**config.mk**
```make
export PLATFORM = asap7
export DESIGN_NAME = example2_capture_fifo
export DESIGN_NICKNAME = d
export VERILOG_FILES = /design/src/rtl/example2_capture_fifo.sv
export SDC_FILE = /design/constraint.sdc
export NUM_CORES = 1
export LEC_CHECK = 0
export ABC_CLOCK_PERIOD_IN_PS = 475
export BUFFER_PORTS_ARGS = -buffer_cell BUFx2_ASAP7_75t_R
export CAP_MARGIN = 20
export CELL_PAD_IN_SITES_DETAIL_PLACEMENT = 0
export CELL_PAD_IN_SITES_GLOBAL_PLACEMENT = 1
export CORE_UTILIZATION = 52
export CORNER = BC
export CTS_BUF_LIST = BUFx8_ASAP7_75t_R
export CTS_CLUSTER_DIAMETER = 5
export DETAILED_ROUTE_END_ITERATION = 10
export PLACE_DENSITY_LB_ADDON = 0.05
export SYNTH_ARGS = -nofsm -noshare
export SYNTH_HDL_FRONTEND = slang
export SYNTH_SLANG_ARGS = --single-unit
export TNS_END_PERCENT = 30
```
**constraint.sdc**
```tcl
# times in ps, capacitances in fF
create_clock -name clk -period 475 [get_ports clk]
set_input_delay 47.5 -clock clk [delete_from_list [all_inputs] [get_ports clk]]
set_output_delay 47.5 -clock clk [all_outputs]
set_load 0.5 [all_outputs]
```
**src/rtl/example2_capture_fifo.sv**
```systemverilog
`default_nettype none
// ============================================================================
// example2_capture_fifo : show-ahead capture FIFO for the example2 result word,
// with sticky overflow flag and saturating drop counter.   Rev 1.0
// ============================================================================
module example2_capture_fifo #(
  parameter int WIDTH = 67,
  parameter int DEPTH = 4
) (
  input  logic                     clk,
  input  logic                     rst_n,
  input  logic                     in_valid,
  input  logic [WIDTH-1:0]         in_data,
  output logic                     in_ready,
  output logic                     out_valid,
  output logic [WIDTH-1:0]         out_data,
  input  logic                     out_ready,
  output logic [$clog2(DEPTH):0]   level,
  output logic                     overflow,
  output logic [7:0]               drop_cnt,
  input  logic                     clr_ovf
);

  localparam int AW = $clog2(DEPTH);
  localparam logic [AW:0] FULL_LEVEL = (AW+1)'(DEPTH);

  logic [WIDTH-1:0] mem [DEPTH];
  logic [AW-1:0]    wr_ptr;
  logic [AW-1:0]    rd_ptr;
  logic             push;
  logic             pop;
  logic             drop;

  // Flags decode only registered occupancy, so out_ready never reaches in_ready.
  assign in_ready  = (level != FULL_LEVEL);
  assign out_valid = (level != '0);
  assign out_data  = mem[rd_ptr];

  assign push = in_valid & in_ready;
  assign pop  = out_valid & out_ready;
  assign drop = in_valid & ~in_ready;

  always_ff @(posedge clk) begin
    if (push) begin
      mem[wr_ptr] <= in_data;
    end
  end

  // DEPTH is a power of two, so the pointers wrap by natural overflow.
  always_ff @(posedge clk or negedge rst_n) begin
    if (!rst_n) begin
      wr_ptr <= '0;
      rd_ptr <= '0;
      level  <= '0;
    end else begin
      if (push) begin
        wr_ptr <= wr_ptr + AW'(1);
      end
      if (pop) begin
        rd_ptr <= rd_ptr + AW'(1);
      end
      case ({push, pop})
        2'b10:   level <= level + (AW+1)'(1);
        2'b01:   level <= level - (AW+1)'(1);
        default: level <= level;
      endcase
    end
  end

  // A drop in the same cycle as a clear wins: it restarts the count at one.
  always_ff @(posedge clk or negedge rst_n) begin
    if (!rst_n) begin
      overflow <= 1'b0;
      drop_cnt <= 8'd0;
    end else if (drop) begin
      overflow <= 1'b1;
      if (clr_ovf) begin
        drop_cnt <= 8'd1;
      end else if (drop_cnt != 8'hFF) begin
        drop_cnt <= drop_cnt + 8'd1;
      end
    end else if (clr_ovf) begin
      overflow <= 1'b0;
      drop_cnt <= 8'd0;
    end
  end

endmodule
`default_nettype wire
```
### Word level (Yosys, flattened, before mapping)

Memories as Yosys holds them, arrays and structs flattened.
Index checks and enable logic that the tools add are counted.

* bits in registers: 16
* latch bits: 0
* RAM bits: 268
* memory bits (read-only): 0
* input port bits: 72
* output and inout bits: 81
* word-level logic and storage cells: 33
* memories kept: 1

Memories
* mem: depth 4, bits a word 67, rd ports 1, clocked after memory_dff 0, wr ports 1, RTL line 27 `logic [WIDTH-1:0] mem [DEPTH];`

* add/sub/neg operators: 5
* $mul: 0
* div/mod/pow operators: 0
* magnitude comparators: 0
* equal/unequal tests: 4
* shift-type cells: 0
* mux-type cells: 9
* bitwise operators: 4
* reduce and logical (&&, ||, !) cells: 5

Operators by type and width (count)
* two-way mux 8 bit: 4
* adder 8 x 1 -> 8 bit (second input constant): 1
* != test 8 bit (second input constant): 1
* case mux 3 bit (2 select lines): 1
* nonzero test 2 bit: 3
* adder 2 x 1 -> 2 bit (second input constant): 2
* two-way mux 1 bit: 4
* adder 3 x 1 -> 3 bit (second input constant): 1
* AND 1 bit: 3
* != test 3 bit (second input constant): 1
* nonzero test 3 bit: 1
* subtractor 3 x 1 -> 3 bit (second input constant): 1
* == test 2 x 1 -> 1 bit (second input constant): 1
* == test 2 bit (second input constant): 1
* AND reduction 2 bit: 1
* NOT 1 bit: 1

### Logic depth before layout (Yosys ltp)

Gate-level depths: netlist (run 1).

* depth in word-level cells: 5
* gate-level depth with buffers: 7

### Worst setup path before layout (run 1)

Ideal clock, no wire load.

* kind: register to output
* start: register rd_ptr[0]
* end: output out_data[46]
* data arrival time: 152.1 ps
* path slack: 275.4 ps
* cell stages (with the launch flop): 7
* path buffers: 3
* cells stage by stage: DFFASRHQNx1 > BUFx2 > INVx1 > BUFx2 > BUFx2 > OAI21x1 > AO21x1

* longest elaborated chain between the ends: 1

RTL lines
* start: declaration: RTL line 29 `logic [AW-1:0] rd_ptr;`
* start signal: assignment: RTL line 60 `rd_ptr <= rd_ptr + AW'(1);`
* memory read (4 x 67 bit)
* end: declaration: RTL line 16 `output logic [WIDTH-1:0] out_data,`

Every way passes these cells.

### Final worst setup path (run 1)

* start: register rd_ptr[0]
* end: output out_data[38]

Same word-level chain as after synthesis.

==> flow_summary.yaml, run 1 <==
detailed_routing:
  wl_m2_um: 1730
  drt_first_pass_iters: 4
  antenna_left: 0
  drc: 0
  routed-wl-m3_um: 1970
  wirelength_um: 4230
  wl_per_cell_um: 2.29
  via_per_inst: 7.59
  dr.first_iter.drc_count: 259
  wl_m4_um: 410
  vias: 14000
synthesis:
  ys_warn_count: 1
  ys_seq_area_frac: 0.433
  synth_largest_area_cell: "DFFHQNx1"
  synth_cell_types: 32
  synth.area.top_cells: "DFFHQNx1 40%, AO21x1 13%, AOI21x1 8.2%"
  ys_ff_latch: 284
  syn_area_um2: 195
  avgSynthCellArea_um2: 0.129
  async_flop_share: 0.0563
  ys.flop_type: "DFFHQNx1"
  synth_top_area_share: 0.402
  syn_inst: 1507
power:
  peakVddDrop_mv: 8.78
  total_power_mw: 5.47
  power_density_nw_per_um2: 25200
  leakagePower_nw: 123
setup_path:
  crit_required_ps: 428
  crit_arrival_ps: 299
  cp_slowest_cell: "BUFx3"
  crit_chain: "BUFx6f, BUFx3, NAND2x1, OA211x2, AO21x1, BUFx2"
  critPathLaunchType: "flop"
  critPathMaxStageDelay_ps: 48
  worstRegToRegCells: 5
  criticalPathCategory: "reg -> out"
  cp_max_fo: 103
  cp-end-kind: "primary output"
  r2r-end: "mem[2][23]"
  worstReg2RegStart: "level[1]"
  regToRegSetupSlack_ps: 184
placed_design:
  dp.final_hpwl_um: 2360
  port_buffers: 152
  gp_congestion: 0.529
  pre_cts_ws_ps: 184
  placedCellCount: 1699
  placedInstanceArea_um2: 200
clock_network:
  cts_buffers: 45
  clockRootBuffer: "BUFx8"
  clk_latency_ps: 66
  cts_buffer_depth: 3
  htreeDepth: 2
  cts_resized: 0
  cts_tree: "done"
  cts.sinks: 284
  clk_pin_slew_ps: 11
timing:
  worstMarginPinSlew_ps: 215
  tns_ps: 0
  setup_viol: 0
  whs_ps: 4.31
  fmax_mhz: 2880
  period_share: 0.730
  rsz0062_at_grt: "no"
  finalClockSkew_ps: 5.86
  fin_ws_ps: 128
  period_minus_slack_ps: 347
  relSlewSlack: 0.330
  hold_viol_final: 0
  slew_viol_final: 0
floorplan:
  design.die.area_um2: 456
  core_area_um2: 370
  die_h_um: 21.3
  rows: 71
  io_pins: 153
  start_util: 0.526
  die_x_um: 21.3
grt:
  grt.busiest_layer: "M2"
  grt_max_degree: 104
  grtUsagem4: 0.0347
  m2_usage: 0.270
  grt_pass1_vias: 13000
  grt_usage: 0.111
  grt_pass1_wl_um: 6640
  overflow: 0
  grtUsagem3: 0.216
cells_and_area:
  final_util: 0.587
  area_delta_synth_final_pct: 11.5
  design_area_um2: 217
  nFillCells: 2044
  drive_gt1_frac: 0.298
  final_cells: 1849
  diodes: 0
  seqCellArea_um2: 84.2
  multi_input_area_um2: 91.4
  nNetsFinal: 1744
hold_path:
  min_to: "mem[0][61]"
  min_path_type: "in -> reg"
  hold_path.startpoint: "in_data[61]"
  worstHoldPathCells: 2
run:
  drv_cap: 0
status:
  status: "complete, no violations"
cell families after synthesis:
family,share of synthesized area
AO/OA/AOI/OAI,0.326
XOR/XNOR,0.00502
buffers and inverters,0.0973
flip-flops,0.433
other,0.000225
AND/OR/NAND/NOR,0.139
cell usage in the layout (no fill, tap or decap), drive strengths merged, types with 4 or more instances in the layout:
cell and n:
OAI21 71, OR4 6, TIEHI 16, OA211 70, NOR2 6, XNOR2 6, AO21 337, OR3 6
OR2 67, NAND2 72, BUF 294, DFFHQN 268, INV 180, AO32 4, AOI21 137, AND2 5
DFFASRHQN 16, AND3 138
how the worst max path moves through the flow:
stage | from | end | slack [ps]
floorplan | rd_ptr[0] | out_data[46] | 275
global placement | level[1] | mem[2][64] | 187
detailed placement | level[1] | mem[2][9] | 184
CTS | rd_ptr[0] | out_data[38] | 128
global route | rd_ptr[0] | out_data[38] | 116
finish | rd_ptr[0] | out_data[38] | 128
metal layers:
layer,vias to the layer above,share of wire
M5,0,0.027
M2,7714,0.41
M1,5444,-
M3,747,0.47
M6,0,0
M4,127,0.097
M7,-,0
critical path, delay by kind of cell, from the launching register on:
family	cells	cell delay, ps
AO/OA/AOI/OAI	2	44
buffers and inverters	3	103
flip-flops	1	45
AND/OR/NAND/NOR	1	9
area by class of cell:
type | instances | share of cell area
clock buffer | 55 | 0.0443
tie | 16 | 0.00322
tap | 142 | 0.0191
sequential | 284 | 0.388
inverter | 154 | 0.0313
multi-input combinational | 932 | 0.421
clock inverter | 27 | 0.00954
timing repair buffer | 239 | 0.0834
report_power, final:
part	switching, mW	internal [mW]
Sequential	0.294	1.71
Clock	0.389	0.544
Combinational	1.28	1.25
Yosys cell counts, types with 4 or more instances:
| cell | number |
|---|---|
| NOR2x1 | 6 |
| BUFx2 | 98 |
| AO21x2 | 40 |
| OAI21x1 | 71 |
| NAND2x1 | 69 |
| AND2x2 | 4 |
| BUFx6f | 25 |
| AO32x1 | 4 |
| OA211x2 | 70 |
| DFFHQNx1 | 268 |
| DFFASRHQNx1 | 16 |
| OR2x2 | 67 |
| BUFx3 | 4 |
| OR4x1 | 6 |
| OR3x1 | 6 |
| BUFx4f | 7 |
| INVx1 | 153 |
| AOI21x1 | 137 |
| AND3x1 | 138 |
| XNOR2x2 | 5 |
| AO21x1 | 297 |
registers in the layout, indices dropped and copies added (netlist names):
register  cells
wr_ptr        2
level         3
overflow      1
drop_cnt      8
rd_ptr        2
mem         268
repair_timing:
item                                   CTS  global route
setup buffers                            0             0
hold buffers                            65             3
endpoints found under the hold margin  132             4
(Power assumes the default switching activity.)
==> run 2, diff against run 1 <==
--- a/config.mk
+++ b/config.mk
@@ -5,12 +5,12 @@
 export SDC_FILE = /design/constraint.sdc
 export NUM_CORES = 1
 export LEC_CHECK = 0
-export ABC_CLOCK_PERIOD_IN_PS = 475
+export ABC_CLOCK_PERIOD_IN_PS = 340
 export BUFFER_PORTS_ARGS = -buffer_cell BUFx2_ASAP7_75t_R
 export CAP_MARGIN = 20
 export CELL_PAD_IN_SITES_DETAIL_PLACEMENT = 0
 export CELL_PAD_IN_SITES_GLOBAL_PLACEMENT = 1
-export CORE_UTILIZATION = 52
+export CORE_UTILIZATION = 48
 export CORNER = BC
 export CTS_BUF_LIST = BUFx8_ASAP7_75t_R
 export CTS_CLUSTER_DIAMETER = 5
==> constraint.sdc (replaced) <==
# times in ps, capacitances in fF
create_clock -name clk -period 340 [get_ports clk]
set_input_delay 34 -clock clk [delete_from_list [all_inputs] [get_ports clk]]
set_output_delay 34 -clock clk [all_outputs]
set_load 0.5 [all_outputs]
==> flow_summary.yaml, run 2 (same netlist as run 1, synthesis figures left out) <==
cells_and_area:
  largest_reg_flops: 268
  final_util: 0.556
  top_register: "mem"
  nNetsFinal: 1825
  design_area_um2: 223
  area_delta_synth_final_pct: 14.6
  drive_gt1_frac: 0.332
  largestRegisters: "mem x268, drop_cnt x8, level x3"
  final_cell_mix: "297 x AO21x1, 294 x BUFx2, 268 x DFFHQNx1"
  final_cells: 1935
  mostFrequentLayoutCell: "AO21x1"
  diodes: 0
detailed_routing:
  wl_per_cell_um: 2.28
  routed-wl-m3_um: 2080
  vias: 14300
  wirelength_um: 4420
  wl_m4_um: 382
  antenna_left: 0
  via_per_inst: 7.42
  drc: 0
  wl_m2_um: 1830
  dr.first_iter.drc_count: 268
  drt_first_pass_iters: 3
timing:
  hold_viol_final: 0
  worstMarginPinSlew_ps: 200
  period_share: 0.936
  slew_viol_final: 0
  period_minus_slack_ps: 318
  relSlewSlack: 0.374
  rsz0062_at_grt: "no"
  finalClockSkew_ps: 4.58
  whs_ps: 4.32
  fin_ws_ps: 21.9
  tns_ps: 0
  fmax_mhz: 3140
  setup_viol: 0
grt:
  grt_max_degree: 104
  grt_usage: 0.110
  overflow: 0
  grt_pass1_vias: 13400
  grt_pass1_wl_um: 6910
clock_network:
  cts_buffers: 45
  htreeDepth: 2
  cts.sinks: 284
  clk_pin_slew_ps: 11
  clockRootBuffer: "BUFx8"
  clk_latency_ps: 65
  postCtsSetupBuffers: 0
  cts_tree: "done"
  cts_buffer_depth: 3
placed_design:
  placedCellCount: 1712
  gp_congestion: 0.531
  placedInstanceArea_um2: 201
  pre_cts_ws_ps: 99.1
  port_buffers: 152
  dp.final_hpwl_um: 2500
floorplan:
  core_area_um2: 401
  io_pins: 153
  die_h_um: 22.1
  start_util: 0.485
  die_x_um: 22.1
  design.die.area_um2: 490
  rows: 74
setup_path:
  setup.worst_path.start: "rd_ptr[0]"
  cp-end-kind: "primary output"
  critPathLaunchType: "flop"
  crit_family: "flip-flops"
  criticalPathCategory: "reg -> out"
  critPathBufInv: 2
  critPathMaxStageDelay_ps: 55
  worstRegToRegCells: 5
  r2r-end: "mem[2][39]"
  crit_arrival_ps: 284
  crit_chain: "BUFx6f, NAND2x1, OA211x2, AO21x1, BUFx2"
  worstReg2RegStart: "level[1]"
  cp_slowest_cell: "DFFASRHQNx1"
  cp_max_fo: 103
  crit_required_ps: 306
  regToRegSetupSlack_ps: 82
power:
  leakagePower_nw: 127
  total_power_mw: 7.67
  power_density_nw_per_um2: 34400
  peakVddDrop_mv: 12.0
status:
  status: "complete, no violations"
run:
  drv_cap: 0
hold_path:
  hold_path.startpoint: "clr_ovf"
  min_path_type: "in -> reg"
  worstHoldPathCells: 4
  min_to: "drop_cnt[4]"
==> run 2: power breakdown <==
| part | switching (mW) | internal, mW | total [mW] |
|---|---|---|---|
| sequential | 0.412 | 2.38 | 2.80 |
| combinational | 1.81 | 1.79 | 3.59 |
| clock | 0.554 | 0.726 | 1.28 |
| total | 2.77 | 4.90 | 7.67 |
==> run 2: worst max path at each step <==
stage,to,cells past startpoint,slack [ps]
CTS,out_data[38],5,30
global placement,mem[0][18],3,99
finish,out_data[37],5,22
detailed placement,mem[0][21],3,99
floorplan,mem[0][15],7,147
global route,out_data[44],5,17
==> run 2: routing by layer <==
layer / share of wire / track usage
M2: 0.41 / 0.264
M3: 0.47 / 0.216
M4: 0.086 / 0.0319
M5: 0.029 / 0.0240
M6: 0.00023 / 0
M7: 0 / 0
==> run 2: final cells by class <==
type                    instances  area [um2]
fillers                      2281         178
well taps                     148        4.32
inverters                     154        6.79
repair buffers                320        24.4
tie cells                      16       0.700
multi-input cells             932        91.4
flip-flops and latches        284        84.2
clock buffers                  52        9.10
clock inverters                29        2.16
==> run 2: tightest hold or removal path: stages <==
cell    delay, ps
BUFx2          10
BUFx2          16
NOR2x1          7
AO32x1         14
==> run 2: timing repair <==
item                      CTS  global route
hold buffers              141             1
gates resized for setup     0             0
hold endpoints to repair  291             1
==> run 3, diff against run 2 <==
--- a/config.mk
+++ b/config.mk
@@ -10,7 +10,7 @@
 export CAP_MARGIN = 20
 export CELL_PAD_IN_SITES_DETAIL_PLACEMENT = 0
 export CELL_PAD_IN_SITES_GLOBAL_PLACEMENT = 1
-export CORE_UTILIZATION = 48
+export CORE_UTILIZATION = 45
 export CORNER = BC
 export CTS_BUF_LIST = BUFx8_ASAP7_75t_R
 export CTS_CLUSTER_DIAMETER = 5
==> flow_summary.yaml, run 3 (same netlist as run 1, synthesis figures left out) <==
status:
  status: "finished, violations left"
  violations: "negative setup slack"
power:
  internal_power_mw: 4.96
  p_sw_mw: 2.76
  clkPwrFrac: 0.169
  netSwitchingFraction: 0.358
  leakagePower_nw: 127
  p_seq_frac: 0.362
  peakVddDrop_mv: 10.2
  power_density_nw_per_um2: 34500
  power_frac_comb: 0.469
  total_power_mw: 7.72
timing:
  worstMarginPinSlew_ps: 301
  fmax_mhz: 2590
  relSlewSlack: 0.0583
  period_share: 1.13
  tns_ps: -646
  hold_viol_final: 0
  finalClockSkew_ps: 4.08
  setup_viol: 26
  slew_viol_final: 0
  rsz0062_at_grt: "no"
  whs_ps: 4.00
  fin_ws_ps: -45.4
  period_minus_slack_ps: 385
clock_network:
  postCtsSetupBuffers: 0
  cts_buffer_depth: 3
  clk_pin_slew_ps: 11
  clk_latency_ps: 64
  cts.sinks: 284
  htreeDepth: 2
  clockRootBuffer: "BUFx8"
  cts_buffers: 46
  cts_tree: "done"
detailed_routing:
  dr.first_iter.drc_count: 259
  antenna_left: 0
  vias: 14200
  drt_first_pass_iters: 4
  via_per_inst: 7.34
  wirelength_um: 4510
  wl_per_cell_um: 2.32
  drc: 0
floorplan:
  die_h_um: 22.8
  start_util: 0.457
  core_area_um2: 426
  die_x_um: 22.8
  rows: 76
  design.die.area_um2: 520
  io_pins: 153
setup_path:
  cp_num_cells: 5
  crit_arrival_ps: 351
  critPathLaunchType: "flop"
  criticalPathCategory: "reg -> out"
  crit_chain: "BUFx24, NAND2x1, OA211x2, AO21x1, BUFx2"
  critPathBufInv: 2
  critPathMaxStageDelay_ps: 54
  cp-end-kind: "primary output"
  cp_max_fo: 202
  crit_family: "buffers and inverters"
  worstRegToRegCells: 4
  cp_slowest_cell: "DFFASRHQNx1"
  crit_required_ps: 306
grt:
  overflow: 0
  grt_max_degree: 203
  grt_usage: 0.105
  grt_pass1_vias: 13400
  grt_pass1_wl_um: 6960
run:
  drv_cap: 0
cells_and_area:
  final_util: 0.526
  diodes: 0
  drive_gt1_frac: 0.329
  largestRegisters: "mem x268, drop_cnt x8, level x3"
  nNetsFinal: 1824
  mostFrequentLayoutCell: "AO21x1"
  final_cell_mix: "297 x AO21x1, 294 x BUFx2, 268 x DFFHQNx1"
  largest_reg_flops: 268
  area_delta_synth_final_pct: 14.9
  top_register: "mem"
placed_design:
  gp_congestion: 0.515
  pre_cts_ws_ps: 85.0
  port_buffers: 152
  dp.final_hpwl_um: 2460
hold_path:
  worstHoldPathCells: 3
  min_path_type: "in -> reg"
==> run 3: cell count changes in the layout (fill, tap and decap cells not counted), sizes merged <==
cell	change
INV	-2
BUF	+2
==> run 3: tightest hold or removal path, delay by kind of cell <==
family          cells  cell delay (ps)
buf+inv             2               26
compound gates      1               18
==> run 3: per-layer routing <==
layer  GRT usage  vias up  wire length [um]
M3         0.209      591              2180
M4        0.0230      153               305
M7             0        -                 0
M2         0.251     7893              1870
M6             0        0                 0
M1             -     5604                 -
M5        0.0277        0               154
==> run 3: path summary, 6_finish.rpt <==
check	from	end	slack, ps
setup reg to reg	level[1]	mem[0][40]	81
hold / removal	in_data[24]	mem[0][24]	4
min in group asynchronous	rst_n	drop_cnt[3]	11
max in group asynchronous	rst_n	rd_ptr[1]	315
hold reg to reg	drop_cnt[7]	drop_cnt[7]	43
setup / recovery	rd_ptr[0]	out_data[44]	-45
==> run 3: power groups by stage <==
stage          Clock [mW]  Sequential, mW  Combinational (mW)
3_5_place_dp            0            2.84                3.57
4_1_cts              1.32            2.80                3.62
5_1_grt              1.36            2.83                3.80
3_3_place_gp            0            2.83                3.56
2_1_floorplan           0            2.80                3.05
6_report             1.30            2.80                3.62
==> run 3: final cells by class <==
cell class	instances	area [um2]
Fill cell	2436	202
Tie cell	16	0.700
Timing Repair Buffer	318	24.5
Clock buffer	56	9.80
Sequential cell	284	84.2
Clock inverter	27	1.71
Tap cell	152	4.43
Inverter	154	6.79
Multi-Input combinational cell	932	91.4
==> run 3: what timing repair did <==
item	in CTS	in global routing
hold buffers	142	0
hold endpoints to repair	289	0
setup endpoints to repair	0	13
gates resized for setup	0	1
==> run 3: per-stage QoR <==
stage                     cell area, um2  std cells
after floorplan                      195       1522
after global placement               202       1714
after detailed placement             202       1714
after CTS                            224       1939
after global routing                 224       1939
final                                224       1939
